==> config.mk <==
export PLATFORM = asap7
export DESIGN_NAME = keypad_emulator
export DESIGN_NICKNAME = d
export VERILOG_FILES = /design/src/rtl/keypad_emulator.sv
export SDC_FILE = /design/constraint.sdc
export NUM_CORES = 1
export LEC_CHECK = 0
export BUFFER_PORTS_ARGS = -buffer_cell BUFx2_ASAP7_75t_R
export CORE_MARGIN = 1.5
export CORE_UTILIZATION = 35
export CORNER = TC
export CTS_CLUSTER_DIAMETER = 40
export CTS_CLUSTER_SIZE = 25
export DETAILED_ROUTE_END_ITERATION = 12
export GPL_TIMING_DRIVEN = 0
export SYNTH_ARGS = -nofsm -noshare
export SYNTH_HDL_FRONTEND = slang
export SYNTH_SLANG_ARGS = --single-unit
==> constraint.sdc <==
# times in ps, capacitances in fF
create_clock -name clk_100Hz -period 257 [get_ports clk_100Hz]
set_clock_uncertainty 5 [all_clocks]
set_input_delay 38.55 -clock clk_100Hz [delete_from_list [all_inputs] [get_ports clk_100Hz]]
set_output_delay 38.55 -clock clk_100Hz [all_outputs]
set_load 5 [all_outputs]
==> src/rtl/keypad_emulator.sv <==
`default_nettype none
// keypad_emulator: 3x3 matrix keypad model answering scanner row strobes (rev 1.0).
// Optional KEYPAD_EMULATOR_BOUNCE_EN adds contact bounce on the leading edge of each press.
module keypad_emulator #(
  parameter int unsigned HOLD_TICKS = 20,
  parameter int unsigned GAP_TICKS  = 10
) (
  input  logic       clk_100Hz,
  input  logic       reset,
  input  logic       cmd_valid,
  input  logic [3:0] cmd_key,
  output logic       cmd_ready,
  input  logic [3:0] keypadRow,
  output logic [3:0] keypadCol,
  output logic       busy,
  output logic       done,
  output logic       err
);

  typedef enum logic [1:0] {
    S_IDLE  = 2'd0,
    S_PRESS = 2'd1,
    S_GAP   = 2'd2,
    S_DONE  = 2'd3
  } state_t;

  localparam logic [7:0] C_HOLD_LOAD = 8'(HOLD_TICKS - 1);
  localparam logic [7:0] C_GAP_LOAD  = 8'(GAP_TICKS - 1);

  state_t     state_q, state_d;
  logic [7:0] tick_cnt_q, tick_cnt_d;
  logic       press_active_q, press_active_d;
  logic [3:0] row_pat_q, row_pat_d;
  logic [3:0] col_pat_q, col_pat_d;
  logic       err_q, err_d;

  logic [3:0] w_row_pat;
  logic [3:0] w_col_pat;
  logic       w_key_ok;
  logic       w_press_start;
  logic       w_press_next;

  assign w_key_ok = (cmd_key <= 4'd8);

  always_comb begin
    w_row_pat = 4'b1111;
    w_col_pat = 4'b1111;
    case (cmd_key)
      4'd0, 4'd1, 4'd2: w_row_pat = 4'b0111;
      4'd3, 4'd4, 4'd5: w_row_pat = 4'b1011;
      4'd6, 4'd7, 4'd8: w_row_pat = 4'b1101;
      default:          w_row_pat = 4'b1111;
    endcase
    case (cmd_key)
      4'd0, 4'd3, 4'd6: w_col_pat = 4'b0111;
      4'd1, 4'd4, 4'd7: w_col_pat = 4'b1011;
      4'd2, 4'd5, 4'd8: w_col_pat = 4'b1101;
      default:          w_col_pat = 4'b1111;
    endcase
  end

`ifdef KEYPAD_EMULATOR_BOUNCE_EN
  logic [7:0] w_press_idx;
  // Index of the PRESS cycle that follows this edge; contact opens on index 0 and 2.
  assign w_press_idx   = 8'(HOLD_TICKS) - tick_cnt_q;
  assign w_press_start = 1'b0;
  assign w_press_next  = (w_press_idx != 8'd2);
`else
  assign w_press_start = 1'b1;
  assign w_press_next  = 1'b1;
`endif

  always_comb begin
    state_d        = state_q;
    tick_cnt_d     = tick_cnt_q;
    press_active_d = press_active_q;
    row_pat_d      = row_pat_q;
    col_pat_d      = col_pat_q;
    err_d          = 1'b0;
    case (state_q)
      S_IDLE: begin
        if (cmd_valid) begin
          if (w_key_ok) begin
            row_pat_d      = w_row_pat;
            col_pat_d      = w_col_pat;
            press_active_d = w_press_start;
            tick_cnt_d     = C_HOLD_LOAD;
            state_d        = S_PRESS;
          end else begin
            err_d = 1'b1;
          end
        end
      end
      S_PRESS: begin
        if (tick_cnt_q == 8'd0) begin
          press_active_d = 1'b0;
          tick_cnt_d     = C_GAP_LOAD;
          state_d        = S_GAP;
        end else begin
          press_active_d = w_press_next;
          tick_cnt_d     = tick_cnt_q - 8'd1;
        end
      end
      S_GAP: begin
        if (tick_cnt_q == 8'd0) begin
          state_d = S_DONE;
        end else begin
          tick_cnt_d = tick_cnt_q - 8'd1;
        end
      end
      S_DONE: begin
        state_d = S_IDLE;
      end
      default: begin
        state_d = S_IDLE;
      end
    endcase
  end

  always_ff @(posedge clk_100Hz or negedge reset) begin
    if (!reset) begin
      state_q        <= S_IDLE;
      tick_cnt_q     <= 8'd0;
      press_active_q <= 1'b0;
      row_pat_q      <= 4'b1111;
      col_pat_q      <= 4'b1111;
      err_q          <= 1'b0;
    end else begin
      state_q        <= state_d;
      tick_cnt_q     <= tick_cnt_d;
      press_active_q <= press_active_d;
      row_pat_q      <= row_pat_d;
      col_pat_q      <= col_pat_d;
      err_q          <= err_d;
    end
  end

  // Zero-latency column answer so the scanner samples a consistent row/column pair.
  assign keypadCol = (press_active_q && (keypadRow == row_pat_q)) ? col_pat_q : 4'b1111;
  assign cmd_ready = (state_q == S_IDLE);
  assign busy      = (state_q != S_IDLE);
  assign done      = (state_q == S_DONE);
  assign err       = err_q;

endmodule
`default_nettype wire

==> impl_metrics.tcl, run 1 <==
set metrics [dict create \
    grt_pass1_vias 1174 \
    yosysSeqAreaShare_pct 39.80 \
    critical_path_class "flip-flop to primary output" \
    ant_nets 0 \
    synth_ff_type "DFFASRHQNx1" \
    final_area_sq_um 21.93 \
    io_pins 19 \
    hold_path_class "input pin to flip-flop" \
    path_clk_slew_ps 31 \
    die_w_um 9.999 \
    instances_no_fill 215 \
    cts_max_path_buffers 2 \
    finalHoldViolations 0 \
    worstPathRequired_ps 213 \
    async_reset_ff_share_pct 100.0 \
    fp.dieH_um 9.999 \
    synth_largest_area_cell "DFFASRHQNx1" \
    hpwl_um 246.1 \
    drt-wirelength-per-cell_um 1.456 \
    p_total_uw 466.7 \
    core_area_sq_um 47.02 \
    postSynthAreaPerCell_sq_um 0.1441 \
    nets 177 \
    multi_input_area_sq_um 9.127 \
    numPortBuffers 15 \
    placed_cells 202 \
    vias_per_cell 5.549 \
    start_util_pct 36.47 \
    wl_m4_um 15 \
    violations "negative setup slack" \
    synth_common_cells "DFFASRHQNx1 (18), INVx1 (18), NAND2x1 (8)" \
    max_clock_freq_mhz 3587 \
    power_density_mw_per_mm2 21280 \
    drive_gt1_share_pct 41.82 \
    period_share_pct 108.5 \
    synth_area_leaders "DFFASRHQNx1 (40%), INVx1 (4.6%), NAND2x1 (4.1%)" \
    cap_violations 0 \
    synth_top_area_share_pct 39.80 \
    gp_congestion 0.4908 \
    fin_ws_ps -21.81 \
    clock-sinks 18 \
    nFillCells 253 \
    row_count 25 \
    setup_viol 3 \
    placed_area_sq_um 20.48 \
    syn_area_sq_um 17.15 \
    path_max_fanout 3 \
    ctsHtreeMaxLevel 1 \
    ys_ff_latch 18 \
    syn_to_final_growth_pct 27.89 \
    drt-m2-wl_um 121 \
    cts_inserted_buffers 3 \
    clk-insertion-delay-late_ps 46 \
    wl_m3_um 160 \
    yosys_warnings 3 \
    wl_um 313 \
    die-area_sq_um 99.98 \
    diodes 0 \
    grt_overflow_total 0 \
    slew_headroom_pct 72.40 \
    outcome "complete, but fails checks" \
    critPathCaptureType "primary output" \
    finalMaxSlewViolations 0 \
    synth_cells 119 \
    drt_iter0_markers 9 \
    rsz0062_at_grt "true" \
    track_usage_pct 4.176 \
    final_util_pct 46.64 \
    register_area_sq_um 6.823 \
    ys_types 35 \
    grt_max_degree 19 \
    tightest_slew_ps 88.32 \
    crit_path_start_kind "flip-flop" \
    post-route-min-period_ps 278.8 \
    arrival_ps 235 \
    static-leakage-power_uw 0.01522 \
    ir_drop_uv 3287 \
    grt_pass1_wl_um 537 \
    drc 0 \
    cts_tree "done" \
    root_buffer "BUFx2" \
    hold_ws_ps 3.213 \
    dr.pass1.iters 2 \
    vias 1193 \
]
## registers in the layout (all words and copies together) (netlist names)
register	count
state_q	2
col_pat_q	3
err	1
tick_cnt_q	8
row_pat_q	3
press_active_q	1
## where the power goes
part           internal (uW)  leakage (uW)  switching, uW
Sequential               124       0.00311           23.6
Combinational            135        0.0117            134
Clock                   25.1      0.000443           25.9
Total                    283        0.0152            183
## logic make-up after synthesis
kind of cell              count (synthesis)  share of synthesized area (%)
AOI/OAI and AO/OA                        31                          24.49
xor gates and xnor gates                  7                          6.548
and+or+nand+nor                          37                          20.83
other                                     1                         0.2551
buffers and inverters                    25                          8.078
DFF                                      18                          39.80
## layout make-up
class | count | share of cell area [%]
clock buffer | 4 | 1.795
inverter | 19 | 3.856
buffer | 6 | 2.460
tap | 50 | 6.649
tie | 19 | 3.790
multi-input combinational | 75 | 41.62
sequential | 18 | 31.12
timing repair buffer | 24 | 8.710
## metal layers
layer | share of wire (%) | global-route usage [%] | vias to the layer above
M7 | 0 | 0 | -
M6 | 0 | 0 | 0
M5 | 4.8 | 2.029 | 0
M4 | 4.8 | 1.020 | 19
M3 | 51 | 8.432 | 48
M2 | 39 | 8.726 | 643
M1 | - | - | 483
## stage by stage
stage | TNS, ps | worst slack, ps
final | -64.10 | -21.81
after global routing | -87.69 | -29.73
after CTS | -71.85 | -24.20
after detailed placement | -37.99 | -12.37
after global placement | -31.40 | -11.62
after floorplan | 0 | 7.979
## repair_timing
item / 4_1_cts / 5_1_grt
pin swaps: 2 / 3
setup endpoints to repair: 9 / 8
hold endpoints to repair: 12 / 0
gates resized for setup: 4 / 1
gates cloned: 0 / 0
hold buffers: 1 / 0
setup buffers: 6 / 2
## cell usage in the layout, fill, tap and decap left out, drive strengths merged, types with 2 or more instances in the layout
master,n
AND2,6
TIEHI,19
OA21,5
OR2,2
NAND2,9
OR3,5
AO221,2
DFFASRHQN,18
NOR2,5
XOR2,3
OA211,3
OA222,2
AO21,4
AND5,2
AND3,6
AOI22,3
XNOR2,4
AO22,2
OAI21,3
INV,19
BUF,34
## path summary, 6_finish.rpt
check,startpoint,to,slack [ps],cells after the start
max,row_pat_q[1],keypadCol[1],-22,4
min reg2reg,tick_cnt_q[7],tick_cnt_q[7],48,1
min in group asynchronous,reset,tick_cnt_q[1],8,2
max reg2reg,tick_cnt_q[6],tick_cnt_q[6],10,4
max in group asynchronous,reset,col_pat_q[3],188,2
min,cmd_valid,err,3,2
## worst max-delay path, stage by stage, from the launching register on
cell and delay [ps]:
DFFASRHQNx1 68, XOR2x2 40, AND5x2 45, NAND2x1 12, BUFx3 24
Note: power is estimated with default switching activity, not from simulation.
==> run 2: changes to the inputs <==
- BUFFER_PORTS_ARGS: -buffer_cell BUFx2_ASAP7_75t_R -> -buffer_cell BUFx3_ASAP7_75t_R
- CORE_UTILIZATION: 35 -> 45
- PLACE_DENSITY: unset -> 0.69
==> run 2 against run 1 <==
- the flow still finishes with violations (negative setup slack)
- combinational power is 3% higher
- utilization is 14 points higher
- fmax is 0.64% higher
- setup slack better by 1.8 ps
- clock power hardly changed
- final area is 1.4% higher
- count of clock-buffer cells in the layout stayed put
- wire length is 0.32% higher
- non-clock buffer count is 4 higher
- critical path depth stayed put
==> impl_metrics.tcl, run 2 (synthesis results as in run 1) <==
set metrics [dict create \
    drt_iter0_markers 29 \
    grt_max_degree 18 \
    start_util_pct 46.89 \
    die-area_sq_um 84.13 \
    p_int_uw 289.7 \
    fp.dieH_um 9.172 \
    top_layer "M5" \
    cap_violations 0 \
    outcome "complete, but fails checks" \
    nets 181 \
    diodes 0 \
    wl_um 314 \
    hold_start "cmd_key[3]" \
    path_cells "XOR2x2 -> AND5x2 -> NAND2x1 -> BUFx3" \
    hold_path_class "input pin to flip-flop" \
    rrSetupSlack_ps 9 \
    ant_nets 0 \
    largest_register_ffs 8 \
    dr.pass1.iters 2 \
    worstHoldEndpoint "col_pat_q[1]" \
    vias_per_cell 5.784 \
    gp_congestion 0.5079 \
    post-route-min-period_ps 277.1 \
    swShare_pct 38.82 \
    worstRegToRegCells 4 \
    clk-insertion-delay-late_ps 45 \
    io_pins 19 \
    ctsHtreeMaxLevel 1 \
    power_frac_seq_pct 31.2 \
    ir_drop_uv 5459 \
    wl_m3_um 152 \
    finalMaxSlewViolations 0 \
    rsz0062_at_grt "true" \
    switchingPower_uw 183.9 \
    max_clock_freq_mhz 3609 \
    cp_slowest_cell "DFFASRHQNx1" \
    core_area_sq_um 36.57 \
    die_w_um 9.172 \
    worstPathRequired_ps 213 \
    track_usage_pct 4.656 \
    largest_registers "tick_cnt_q (8), col_pat_q (3), row_pat_q (3)" \
    power_density_mw_per_mm2 21300 \
    drive_gt1_share_pct 43.20 \
    cts_inserted_buffers 3 \
    row_count 22 \
    crit_path_start_kind "flip-flop" \
    layout_common_cells "BUFx3 (28), TIEHIx1 (19), INVx1 (18), DFFASRHQNx1 (18), BUFx2 (8)" \
    tightest_slew_ps 58.58 \
    setup_viol 3 \
    grt_overflow_total 0 \
    clock-sinks 18 \
    drt-wirelength-per-cell_um 1.474 \
    numPortBuffers 15 \
    grt_pass1_wl_um 526 \
    drc 0 \
    path_max_fanout 3 \
    violations "negative setup slack" \
    vias 1232 \
    cpPeakStageDelay_ps 69 \
    hpwl_um 241.9 \
    critical_path_class "flip-flop to primary output" \
    clockPowerShare_pct 10.7 \
    slew_headroom_pct 81.69 \
    largest-register "tick_cnt_q" \
    whs_path_depth 3 \
    hold_ws_ps 10.05 \
    fin_ws_ps -20.05 \
    static-leakage-power_uw 0.01600 \
    wl_m4_um 35 \
    path_clk_slew_ps 31 \
    combPwrFrac_pct 58.1 \
    worstReg2RegEnd "tick_cnt_q[6]" \
    reg2reg_from "tick_cnt_q[3]" \
    syn_to_final_growth_pct 29.68 \
    finalHoldViolations 0 \
    p_total_uw 473.6 \
    arrival_ps 234 \
    cts_tree "done" \
    critPathCaptureType "primary output" \
    grt_pass1_vias 1143 \
    final_common_cell "BUFx3" \
    cts_max_path_buffers 2 \
    drt-m2-wl_um 115 \
    period_share_pct 107.8 \
    root_buffer "BUFx2" \
]
-- run 2: changes by cell type in the layout (fill, tap and decap cells not counted), sizes merged --
cell | previous run | this run
BUF | 34 | 38
-- run 2: how the worst max path moves through the flow --
stage	from	end	slack, ps	cells past startpoint
after floorplan	tick_cnt_q[3]	tick_cnt_q[1]	8	4
after global placement	tick_cnt_q[3]	tick_cnt_q[1]	-11	4
after detailed placement	tick_cnt_q[3]	tick_cnt_q[4]	-13	4
after CTS	row_pat_q[1]	keypadCol[1]	-20	4
after global routing	row_pat_q[2]	keypadCol[2]	-28	4
final	row_pat_q[2]	keypadCol[3]	-20	4
-- run 2: worst max-delay path, delay by kind of cell (launching register included) --
family | cells | cell delay [ps]
simple gates | 2 | 55
buf+inv | 1 | 24
xor+xnor | 1 | 39
flops | 1 | 69
-- run 2: stage by stage --
| step | worst slack, ps | utilization (%) | cells | TNS [ps] | area (sq um) |
|---|---|---|---|---|---|
| floorplan | 7.979 | - | 137 | 0 | 17.93 |
| global placement | -10.61 | 56.14 | 196 | -27.01 | 20.53 |
| detailed placement | -12.89 | 56.14 | 196 | -35.69 | 20.53 |
| CTS | -19.60 | 60.09 | 210 | -58.63 | 21.97 |
| global route | -28.25 | 60.81 | 213 | -84.12 | 22.23 |
| finish | -20.05 | 60.81 | 213 | -59.60 | 22.23 |
-- run 2: timing repair --
action                                 CTS  global route
setup buffers                            6             3
endpoints found under the hold margin   19             0
hold buffers                             4             0
gates resized for setup                  2             0
cloned                                   0             0
pin swaps                                2             1
setup endpoints to repair                9             4
-- run 2: area by class of cell --
| cell class | instances | area, sq um |
|---|---|---|
| tie | 19 | 0.8311 |
| multi-input combinational | 75 | 9.127 |
| inverter | 19 | 0.8456 |
| fill | 195 | 14.33 |
| clock buffer | 4 | 0.3937 |
| timing repair buffer | 28 | 2.391 |
| sequential | 18 | 6.823 |
| tap | 44 | 1.283 |
| buffer | 6 | 0.5395 |
-- run 2: power groups by stage --
stage | sequential [uW] | combinational (uW) | clock (uW)
floorplan | 155 | 199 | 0
global placement | 158 | 229 | 0
detailed placement | 160 | 232 | 0
CTS | 148 | 267 | 51.6
global route | 150 | 288 | 53.7
finish | 148 | 275 | 50.8
-- run 2: routing by layer --
layer	up-vias	GRT usage (%)
M7	-	0
M6	0	0
M1	491	-
M4	12	2.141
M2	659	10.09
M5	0	1.726
M3	70	8.770
==> run 3: changes to the inputs <==
- CORE_UTILIZATION: 45 -> 50
- PLACE_DENSITY: 0.69 -> 0.75
==> run 3 against run 2 <==
- the flow still finishes with violations (negative setup slack)
- via count decreased by 1.1%
- worst hold slack worse by 9.1 ps
- final area decreased by 2.9%
- critical path type unchanged
- largest cell class unchanged
==> impl_metrics.tcl, run 3 (synthesis results as in run 1) <==
set metrics [dict create \
    gp_congestion 0.5055 \
    wl_m4_um 18 \
    grt_max_degree 19 \
    ir_drop_uv 13740 \
    critPathCaptureType "primary output" \
    worstPathRequired_ps 213 \
    syn_to_final_growth_pct 25.94 \
    cap_violations 0 \
    wl_m3_um 155 \
    wl_um 314 \
    slew_headroom_pct 81.17 \
    crit_path_start_kind "flip-flop" \
    critical_path_class "flip-flop to primary output" \
    post-route-min-period_ps 278.0 \
    grt_overflow_total 0 \
    violations "negative setup slack" \
    rrSetupSlack_ps 4 \
    fp.dieH_um 8.855 \
    vias 1219 \
    drt-m2-wl_um 127 \
    track_usage_pct 5.067 \
    finalMaxSlewViolations 0 \
    largest-register "tick_cnt_q" \
    cts_max_path_buffers 2 \
    largest_register_ffs 8 \
    path_clk_slew_ps 29 \
    dr.pass1.iters 2 \
    path_max_fanout 3 \
    ctsHtreeMaxLevel 1 \
    cts_tree "done" \
    hpwl_um 249.7 \
    outcome "complete, but fails checks" \
    drive_gt1_share_pct 41.10 \
    arrival_ps 234 \
    vias_per_cell 5.946 \
    fin_ws_ps -21.04 \
    die_w_um 8.855 \
    numPortBuffers 15 \
    start_util_pct 51.85 \
    layout_common_cells "BUFx3 (25), TIEHIx1 (19), INVx1 (18), DFFASRHQNx1 (18), NAND2x1 (7)" \
    static-leakage-power_uw 0.01522 \
    cp_slowest_cell "DFFASRHQNx1" \
    grt_pass1_wl_um 520 \
    die-area_sq_um 78.41 \
    hold_ws_ps 0.9596 \
    row_count 21 \
    path_cells "XOR2x2 -> AND5x2 -> NAND2x1 -> BUFx3" \
    p_total_uw 449.6 \
    clk-insertion-delay-late_ps 44 \
    finalHoldViolations 0 \
    hold_path_class "input pin to async pin" \
    setup_viol 3 \
    nets 176 \
    ant_nets 0 \
    cts_inserted_buffers 3 \
    power_density_mw_per_mm2 20820 \
    max_clock_freq_mhz 3597 \
    rsz0062_at_grt "true" \
    io_pins 19 \
    core_area_sq_um 33.07 \
    final_common_cell "BUFx3" \
    tightest_slew_ps 60.26 \
    diodes 0 \
    cpPeakStageDelay_ps 67 \
    root_buffer "BUFx2" \
    drt_iter0_markers 26 \
    setup_tns_ps -60.77 \
    clock-sinks 18 \
    drc 0 \
    drt-wirelength-per-cell_um 1.532 \
    period_share_pct 108.2 \
    largest_registers "tick_cnt_q (8), col_pat_q (3), row_pat_q (3)" \
    grt_pass1_vias 1171 \
]
-- run 3: cell count changes in the layout (fill, tap and decap cells not counted) --
cell and change:
BUFx8 -1, BUFx2 -2, BUFx3 -3
-- run 3: worst max-delay path, delay by kind of cell, from the launching register on --
kind / cells / cell delay, ps
DFF: 1 / 67
and+or+nand+nor: 2 / 58
xor gates and xnor gates: 1 / 39
buffers and inverters: 1 / 25
-- run 3: path summary, 6_finish.rpt --
check	startpoint	endpoint	cells past startpoint
min	reset	tick_cnt_q[0]	2
max in group asynchronous	reset	row_pat_q[1]	2
min in group clk_100Hz	cmd_key[3]	col_pat_q[1]	3
max	row_pat_q[3]	keypadCol[3]	4
min reg2reg	tick_cnt_q[7]	tick_cnt_q[7]	1
max reg2reg	tick_cnt_q[2]	tick_cnt_q[6]	4
-- run 3: layout make-up --
class	instances	area, sq um
tie	19	0.8311
timing repair buffer	23	1.983
multi-input combinational	75	9.127
buffer	6	0.5395
inverter	19	0.8456
clock buffer	3	0.2187
tap	42	1.225
sequential	18	6.823
fill	178	11.47
-- run 3: repair_timing --
action | CTS | global route
setup buffers | 6 | 0
hold endpoints to repair | 18 | 1
hold buffers | 1 | 1
pin swaps | 2 | 1
gates resized for setup | 1 | 1
endpoints found under the setup margin | 9 | 6
-- run 3: routing by layer --
layer	GRT usage [%]	share of wire, %	up-vias
M1	-	-	480
M2	11.00	40	680
M3	10.20	49	46
M4	1.742	5.7	13
M5	1.683	3.5	0
M6	0	0	0
M7	0	0	-
-- run 3: through the flow --
stage / utilization [%] / cells / setup WS, ps / instance area [sq um]
6_report: 65.30 / 205 / -21.04 / 21.59
5_1_grt: 65.30 / 205 / -29.44 / 21.59
4_1_cts: 64.90 / 204 / -24.81 / 21.46
3_5_place_dp: 61.90 / 194 / -11.63 / 20.47
3_3_place_gp: 61.90 / 194 / -10.24 / 20.47
2_1_floorplan: - / 137 / 7.979 / 17.93
-- run 3: power breakdown --
part / switching [uW] / internal [uW] / total [uW] / leakage (uW)
Sequential: 23.8 / 124 / 148 / 0.00311
Clock: 23.7 / 12.2 / 35.9 / 0.000205
Combinational: 133 / 133 / 266 / 0.0119
